===== config.mk =====
export PLATFORM = asap7
export DESIGN_NAME = mem_arbiter
export DESIGN_NICKNAME = d
export VERILOG_FILES = /design/src/rtl/mem_arbiter.sv
export SDC_FILE = /design/constraint.sdc
export NUM_CORES = 1
export LEC_CHECK = 0
export ABC_AREA = 1
export BUFFER_PORTS_ARGS = -buffer_cell BUFx3_ASAP7_75t_R
export CAP_MARGIN = 10
export CORE_MARGIN = 1.5
export CORE_UTILIZATION = 32
export CORNER = BC
export CTS_BUF_LIST = BUFx8_ASAP7_75t_R
export CTS_CLUSTER_SIZE = 10
export DETAILED_ROUTE_END_ITERATION = 10
export PLACE_DENSITY = 0.56
export SLEW_MARGIN = 20
export SYNTH_ARGS = -nofsm -noshare
export SYNTH_HDL_FRONTEND = slang
export SYNTH_SLANG_ARGS = --single-unit

===== constraint.sdc =====
# times in ps, capacitances in fF
create_clock -name CLK -period 730 [get_ports CLK]
set_clock_uncertainty 20 [all_clocks]
set_input_delay 109.5 -clock CLK [delete_from_list [all_inputs] [get_ports CLK]]
set_output_delay 109.5 -clock CLK [all_outputs]
set_load 5 [all_outputs]

===== src/rtl/mem_arbiter.sv =====
// Round-robin arbiter that shares one memory port between an icache and a
// dcache. It latches the winning request at grant and holds it until a
// one-cycle RELEASE, with a per-grant watchdog that sets a sticky ERROR flag.
module mem_arbiter #(
    parameter int ADDR_W   = 6,
    parameter int DATA_W   = 32,
    parameter int MAX_WAIT = 63
) (
    input  logic              CLK,
    input  logic              RESET,
    input  logic              I_READ,
    input  logic [ADDR_W-1:0] I_ADDRESS,
    output logic [DATA_W-1:0] I_READDATA,
    output logic              I_BUSYWAIT,
    input  logic              D_READ,
    input  logic              D_WRITE,
    input  logic [ADDR_W-1:0] D_ADDRESS,
    input  logic [DATA_W-1:0] D_WRITEDATA,
    output logic [DATA_W-1:0] D_READDATA,
    output logic              D_BUSYWAIT,
    output logic              MEM_READ,
    output logic              MEM_WRITE,
    output logic [ADDR_W-1:0] MEM_ADDRESS,
    output logic [DATA_W-1:0] MEM_WRITEDATA,
    input  logic [DATA_W-1:0] MEM_READDATA,
    input  logic              MEM_BUSYWAIT,
    output logic              ERROR
);

    localparam int WAIT_W = (MAX_WAIT < 2) ? 1 : $clog2(MAX_WAIT + 1);

    typedef enum logic [1:0] {IDLE, GRANT_I, GRANT_D, RELEASE} state_t;
    typedef enum logic {REQ_I, REQ_D} req_t;

    state_t              state;
    state_t              state_nx;
    req_t                last_grant;
    logic                op_write;
    logic [ADDR_W-1:0]   lat_addr;
    logic [DATA_W-1:0]   lat_wdata;
    logic [DATA_W-1:0]   rdata;
    logic                seen_busy;
    logic [WAIT_W-1:0]   wait_cnt;
    logic                error_q;

    logic                i_pend;
    logic                d_pend;
    logic                in_grant;
    logic                done;
    logic                timeout;
    logic                pick_d;

    assign i_pend   = I_READ;
    assign d_pend   = D_READ | D_WRITE;
    assign in_grant = (state == GRANT_I) || (state == GRANT_D);
    // Completion needs a busy phase first so a stale low MEM_BUSYWAIT on the
    // first grant cycle is not mistaken for a finished access.
    assign done     = in_grant && seen_busy && !MEM_BUSYWAIT;
    // Counter holds the number of completed grant cycles; the watchdog fires
    // on the cycle whose increment would reach MAX_WAIT, so a grant lasts at
    // most MAX_WAIT cycles and a real completion wins a same-cycle tie.
    assign timeout  = in_grant && !done &&
                      ((wait_cnt + 1'b1) == WAIT_W'(MAX_WAIT));
    // dcache wins when alone or when icache was served last.
    assign pick_d   = d_pend && (!i_pend || (last_grant == REQ_I));

    // State register; reset aborts any grant straight to IDLE.
    always_ff @(posedge CLK or negedge RESET) begin
        if (!RESET) state <= IDLE;
        else        state <= state_nx;
    end

    // Next-state selection: round-robin in IDLE, hold grant until done/timeout.
    always_comb begin
        state_nx = state;
        unique case (state)
            IDLE: begin
                if (pick_d)      state_nx = GRANT_D;
                else if (i_pend) state_nx = GRANT_I;
            end
            GRANT_I, GRANT_D: begin
                if (done || timeout) state_nx = RELEASE;
            end
            RELEASE: state_nx = IDLE;
            default: state_nx = IDLE;
        endcase
    end

    // Request latching at grant, busy tracking, watchdog and read-data capture.
    always_ff @(posedge CLK or negedge RESET) begin
        if (!RESET) begin
            last_grant <= REQ_I;
            op_write   <= 1'b0;
            lat_addr   <= '0;
            lat_wdata  <= '0;
            rdata      <= '0;
            seen_busy  <= 1'b0;
            wait_cnt   <= '0;
            error_q    <= 1'b0;
        end else if (state == IDLE) begin
            if (state_nx == GRANT_D) begin
                op_write   <= D_WRITE;
                lat_addr   <= D_ADDRESS;
                lat_wdata  <= D_WRITEDATA;
                last_grant <= REQ_D;
                seen_busy  <= 1'b0;
                wait_cnt   <= '0;
            end else if (state_nx == GRANT_I) begin
                op_write   <= 1'b0;
                lat_addr   <= I_ADDRESS;
                lat_wdata  <= '0;
                last_grant <= REQ_I;
                seen_busy  <= 1'b0;
                wait_cnt   <= '0;
            end
        end else if (in_grant) begin
            if (done) begin
                rdata     <= MEM_READDATA;
                seen_busy <= 1'b0;
            end else if (timeout) begin
                rdata     <= '0;
                error_q   <= 1'b1;
                seen_busy <= 1'b0;
            end else begin
                wait_cnt <= wait_cnt + 1'b1;
                if (MEM_BUSYWAIT) seen_busy <= 1'b1;
            end
        end
    end

    // Memory strobes only in a grant state, driven from the latched request.
    always_comb begin
        MEM_READ      = in_grant && !op_write;
        MEM_WRITE     = in_grant && op_write;
        MEM_ADDRESS   = lat_addr;
        MEM_WRITEDATA = lat_wdata;
    end

    // Requester stalls: high while pending, low only in that requester's RELEASE.
    always_comb begin
        I_BUSYWAIT = i_pend && !((state == RELEASE) && (last_grant == REQ_I));
        D_BUSYWAIT = d_pend && !((state == RELEASE) && (last_grant == REQ_D));
        I_READDATA = rdata;
        D_READDATA = rdata;
        ERROR      = error_q;
    end

endmodule


Word level (Yosys, flattened, before mapping)

Index checks and enable logic that the tools add are counted.

Add/sub/neg operators: 1
Eq/ne operators: 9
Bitwise gates (word level): 4
Muxes and demuxes: 25
Reductions and logical operators: 31

Operator list:

| kind                                          | count |
|---|---|
| two-way mux 32 bit                            | 4 |
| two-way mux 6 bit                             | 8 |
| logical AND 1 bit                             | 11 |
| two-way mux 1 bit                             | 9 |
| AND reduction 4 bit                           | 2 |
| adder 6 x 1 -> 6 bit, second input constant   | 1 |
| == test 2 bit, second input constant          | 3 |
| == test 6 bit, second input constant          | 1 |
| zero test 1 bit                               | 6 |
| two-way mux 2 bit                             | 3 |
| one-hot mux 2 bit (3 select lines)            | 1 |
| AND reduction 3 bit                           | 2 |
| nonzero test 2 bit                            | 3 |
| == test 2 x 1 -> 1 bit, second input constant | 2 |
| != test 2 x 1 -> 1 bit, second input constant | 2 |
| nonzero test 4 bit                            | 1 |
| logical OR 1 bit                              | 3 |
| != test 3 x 1 -> 1 bit, second input constant | 1 |
| NOT 1 bit                                     | 3 |
| zero test 2 bit                               | 1 |
| AND reduction 2 bit                           | 1 |
| OR reduction 2 bit                            | 1 |
| bitwise OR 1 bit                              | 1 |

Bits of input ports: 82
Logic and storage cells: 79
Output and inout port bits: 107
Register bits: 82

Longest topological paths before layout

Depth in word-level cells: 14
Depth in mapped cells: 10
Mapped depth without buffers: 10

Least setup slack after synthesis

OpenSTA, ideal clock, no wires.

Kind: input-to-reg
From: input port MEM_BUSYWAIT
To: register lat_wdata[25] (netlist: MEM_WRITEDATA[25])
Path slack: 411.7 ps
Cell stages on the path: 8
Setup time: 14.7 ps
Path buffers: 1
Required time: 695.3 ps
Arrival time: 283.6 ps
Cell sequence: NOR2x1 > NOR2x1 > NAND3x1 > OAI21x1 > NOR3x2 > OAI21x1 > BUFx6f > AO21x2

Longest elaborated chain between the ends: 11
Elaborated cells on any way between the ends: 13
Classes of those cells: 2 x eq/ne; 3 x mux; 8 x reduce/logical

Ends and longest elaborated chain:

| element                                                        | RTL line | source |
|---|---|---|
| from (decl)                                                    | 26       | `input logic MEM_BUSYWAIT,` |
| zero test 1 bit (*)                                            | 58       | `assign done = in_grant && seen_busy && !MEM_BUSYWAIT;` |
| logical AND 1 bit (*)                                          | 58       |  |
| zero test 1 bit                                                | 62       | `assign timeout = in_grant && !done &&` |
| logical AND 1 bit (2 in a row)                                 | 62       |  |
| logical OR 1 bit (*)                                           | 82       | `if (done \|\| timeout) state_nx = RELEASE;` |
| two-way mux 2 bit (*)                                          | 82       |  |
| one-hot mux 2 bit (3 select lines) (*)                         | 76       | `unique case (state)` |
| == test 2 bit / == test 2 x 1 -> 1 bit (equally long branches) | 101, 108 |  |
| nonzero test 2 bit (no source line)                            | n/a      |  |
| AND reduction 2 bit (no source line)                           | n/a      |  |
| to (signal assigned)                                           | 95       | `lat_wdata <= '0;` |
| to (signal assigned)                                           | 104      | `lat_wdata <= D_WRITEDATA;` |
| to (signal assigned)                                           | 111      | `lat_wdata <= '0;` |
| to (decl)                                                      | 40       | `logic [DATA_W-1:0] lat_wdata;` |

Every way passes the cells marked *; elsewhere a longest branch is shown, timed or not.
A chain may end at the register's enable or synchronous reset.

Worst setup path in the final report

From: input port MEM_BUSYWAIT
To: register lat_wdata[11] (netlist: MEM_WRITEDATA[11])

The elaborated chain is that of the path after synthesis.

==> impl_summary.txt <==
----------------------------------------------------
[Power and ir drop]
  Leakage ... 39.36 nW
  Maximum vdd ir drop ... around 2.2 mV
  Power density of the placed cells ... roughly 14000 nW/um^2

[STA]
  Achievable frequency ... 2508 MHz
  Setup repair after global routing missed its margin ... false
  Worst rel slew slack ... 0.4795
  Transition time at the pin with the least slew margin ... between 150 and 200 ps
  Setup TNS ... 0 ps
  Crit share post-route ... 0.5462
  Final setup fails ... 0
  Endpoints failing hold ... 0
  Time the final worst path needs with I/O delays and setup ... 398.8 ps
  Final number of max-transition violations ... 0

[Floorplan]
  Die boundary height ... 16.62 microns
  Die area ... around 280 sq um
  Effective utilization at floorplan ... 0.3232
  Core Footprint ... 183.7 sq um
  Boundary Pins ... 189
  Die extent in x ... 16.62 microns
  Placement row count ... 50

[Yosys]
  Cell variety after synth ... 25
  Average cell area after synthesis ... 0.1424 sq um
  Combinational family with the most area after synthesis ... compound AO/OA/AOI/OAI gates
  Xor/xnor share of the synthesized area ... 0.01645
  Synthesis warning total ... 1
  Summed instance area of the synthesized netlist ... 59.37 sq um
  Flip-flop and latch count after synthesis ... just over 80
  Instance count of the mapped netlist ... 417
  Register area share after synthesis ... 0.5236
  Adder-cell area share of the yosys netlist ... 0
  Area fraction in compound gates after synthesis ... 0.1675
  Simple-Gate Fraction of Synth Area ... 0.1633

[Worst setup path]
  Path type of the worst setup path ... in -> reg
  Critical path capture point type ... register
  Number of cell instances on the worst register-to-register path ... 8
  Slack of the worst reg-to-reg path ... about 350 ps
  Worst r2r dst ... MEM_WRITEDATA[11]
  Data arrival time of the critical path ... 405 ps
  Critical path launch point type ... input pin
  CP Data Required Time ... between 700 and 800 ps
  Maximum fanout along the worst path ... 34
  Beginning of the worst register-to-register path ... seen_busy

[Hold path]
  Type of the tightest min-delay check ... reg -> reg
  Hold Path End ... ERROR
  Hold path start ... ERROR
  Cells on Worst Hold Path ... 2

[Finish]
  Synth-to-layout area growth ... 36.81%
  ANT cells ... 0
  Share of layout cells above drive strength 1 ... 0.4490
  Util after Layout ... 0.4421
  Final Net Count ... 734

[Global route]
  Pin count of the biggest net entering global routing ... 83
  Vias in the first global route ... 4120
  Total GRT Usage ... 0.06410
  Overflow after GRT ... 0
  Wire length of the first global-routing pass ... between 2000 and 2500 microns

[Placed design]
  Number of port buffers ... 188
  RD Place Congestion ... approximately 0.56
  Final HPWL from detailed placement ... 1150 microns

[Clocking]
  Number of buffers created by CTS ... 9
  Gates resized, CTS repair ... 0
  Clock latency on the worst-skew pair ... a little over 40 ps
  Max H-tree Level ... 3
  Clock-pin slew on the worst setup and hold paths ... around 12 ps
  Buffers from clock root to sink, at most ... 2
  Clock tree from TritonCTS ... done
  CTS hold repair buffers ... 0
  Count of clock tree sinks ... 82
  Post-CTS Setup Bufs ... 0
  Clk root buf ... BUFx8_ASAP7_75t_R

[Detailed routing]
  Number of optimization iterations in the first detailed-route pass ... 3
  Vias after detailed routing ... 4382
  DRT antenna net count ... 0
  WL per Instance ... 1.945 microns
  DRT iter0 DRCs ... 90
  DR DRC count ... 0
  Mean number of vias per cell ... 5.789
  Post-Route WL ... 1472 microns

[Job]
  Number of maximum-capacitance constraint violations ... 0

[Run status]
  Result of the run ... completed

----------------------------------------------------
[layout by cell type (no fill, tap or decap), types with 2 or more instances in the layout]
master / n
BUFx16f_ASAP7_75t_R: 2
INVx1_ASAP7_75t_R: 84
OA21x2_ASAP7_75t_R: 2
NAND2x1_ASAP7_75t_R: 30
BUFx8_ASAP7_75t_R: 9
NAND3x1_ASAP7_75t_R: 2
NOR3x1_ASAP7_75t_R: 3
AO32x1_ASAP7_75t_R: 32
OAI21x1_ASAP7_75t_R: 12
AND2x2_ASAP7_75t_R: 42
NOR2x1_ASAP7_75t_R: 21
AO21x2_ASAP7_75t_R: 34
XNOR2x2_ASAP7_75t_R: 2
AOI21x1_ASAP7_75t_R: 3
BUFx3_ASAP7_75t_R: 189
DFFASRHQNx1_ASAP7_75t_R: 82
TIEHIx1_ASAP7_75t_R: 82
INVx2_ASAP7_75t_R: 5
AO21x1_ASAP7_75t_R: 9
XOR2x2_ASAP7_75t_R: 3
[per-stage QoR]
step                instance area, sq um  setup WS (ps)  std cells  power [mW]  hold WS [ps]
finish                             81.23          331.2        757       1.144         27.14
global route                       81.23          316.2        757       1.187         28.58
CTS                                80.58          331.4        755       1.154         27.18
detailed placement                 78.57          289.8        739       1.033         26.51
global placement                   78.43          294.3        738       1.026         26.34
floorplan                          62.91          411.7        498      0.8564         24.28
[cell families after synthesis]
group / Yosys count
flip-flops: 82
XOR/XNOR: 6
AO/OA/AOI/OAI: 92
AND/OR/NAND/NOR: 103
buffers and inverters: 133
other: 1
[power by group]
group,switching (mW),internal [mW],leakage [nW]
Combinational,0.424,0.288,28.4
Clock,0.0611,0.0593,1.63
Sequential,0.0329,0.279,9.31
Total,0.518,0.626,39.4
[cells in the mapped netlist]
library cell,instances,share of area
AND2x2_ASAP7_75t_R,42,0.062
AND2x4_ASAP7_75t_R,1,0.0025
AND3x1_ASAP7_75t_R,1,0.0015
AO21x1_ASAP7_75t_R,9,0.013
AO21x2_ASAP7_75t_R,34,0.058
AO32x1_ASAP7_75t_R,32,0.063
AOI21x1_ASAP7_75t_R,3,0.0059
BUFx2_ASAP7_75t_R,44,0.054
BUFx6f_ASAP7_75t_R,5,0.012
DFFASRHQNx1_ASAP7_75t_R,82,0.52
INVx1_ASAP7_75t_R,83,0.061
INVx2_ASAP7_75t_R,1,0.00098
NAND2x1_ASAP7_75t_R,30,0.044
NAND3x1_ASAP7_75t_R,2,0.0054
NOR2x1_ASAP7_75t_R,21,0.031
NOR2x2_ASAP7_75t_R,1,0.0025
NOR3x1_ASAP7_75t_R,3,0.0081
NOR3x2_ASAP7_75t_R,1,0.0049
OA21x2_ASAP7_75t_R,2,0.0034
OAI21x1_ASAP7_75t_R,12,0.024
OR2x2_ASAP7_75t_R,1,0.0015
TIEHIx1_ASAP7_75t_R,1,0.00074
XNOR2x1_ASAP7_75t_R,1,0.0029
XNOR2x2_ASAP7_75t_R,2,0.0054
XOR2x2_ASAP7_75t_R,3,0.0081
[layout make-up]
class                   count  area (sq um)
inverters                  84         3.689
multi-input cells         201         20.62
clock buffers               9         1.575
well taps                 100         2.916
repair buffers            192         17.32
tie cells                  82         3.587
flip-flops and latches     82         31.08
fillers                   945         102.5
clock inverters             7        0.4374
[critical path, stage by stage]
cell	delay (ps)
BUFx3_ASAP7_75t_R	12
NOR2x1_ASAP7_75t_R	58
NOR2x1_ASAP7_75t_R	21
NAND3x1_ASAP7_75t_R	11
OAI21x1_ASAP7_75t_R	27
NOR3x2_ASAP7_75t_R	28
OAI21x1_ASAP7_75t_R	60
BUFx3_ASAP7_75t_R	46
AO21x2_ASAP7_75t_R	21
[sequential cells by signal (all words and copies together) (netlist names)]
register / cells
ERROR: 1
D_READDATA: 32
state: 2
wait_cnt: 6
MEM_WRITEDATA: 32
op_write: 1
last_grant: 1
seen_busy: 1
MEM_ADDRESS: 6
[worst max-delay path by stage]
stage	from	end	slack [ps]	depth (start not counted)
CTS	MEM_BUSYWAIT	MEM_WRITEDATA[5]	331	9
global placement	MEM_BUSYWAIT	MEM_WRITEDATA[6]	294	9
detailed placement	MEM_BUSYWAIT	MEM_WRITEDATA[13]	290	9
floorplan	MEM_BUSYWAIT	MEM_WRITEDATA[25]	412	8
finish	MEM_BUSYWAIT	MEM_WRITEDATA[11]	331	9
global route	MEM_BUSYWAIT	MEM_WRITEDATA[15]	316	9
[layer usage]
layer	up-vias	track usage	wire length, microns	share of wire
M7	-	0	0	0
M5	0	0.02202	54	0.037
M3	306	0.1031	582	0.40
M1	1669	-	-	-
M2	2339	0.1411	588	0.40
M6	0	0	0	0
M4	68	0.05408	248	0.17
(Power assumes the default switching activity.)
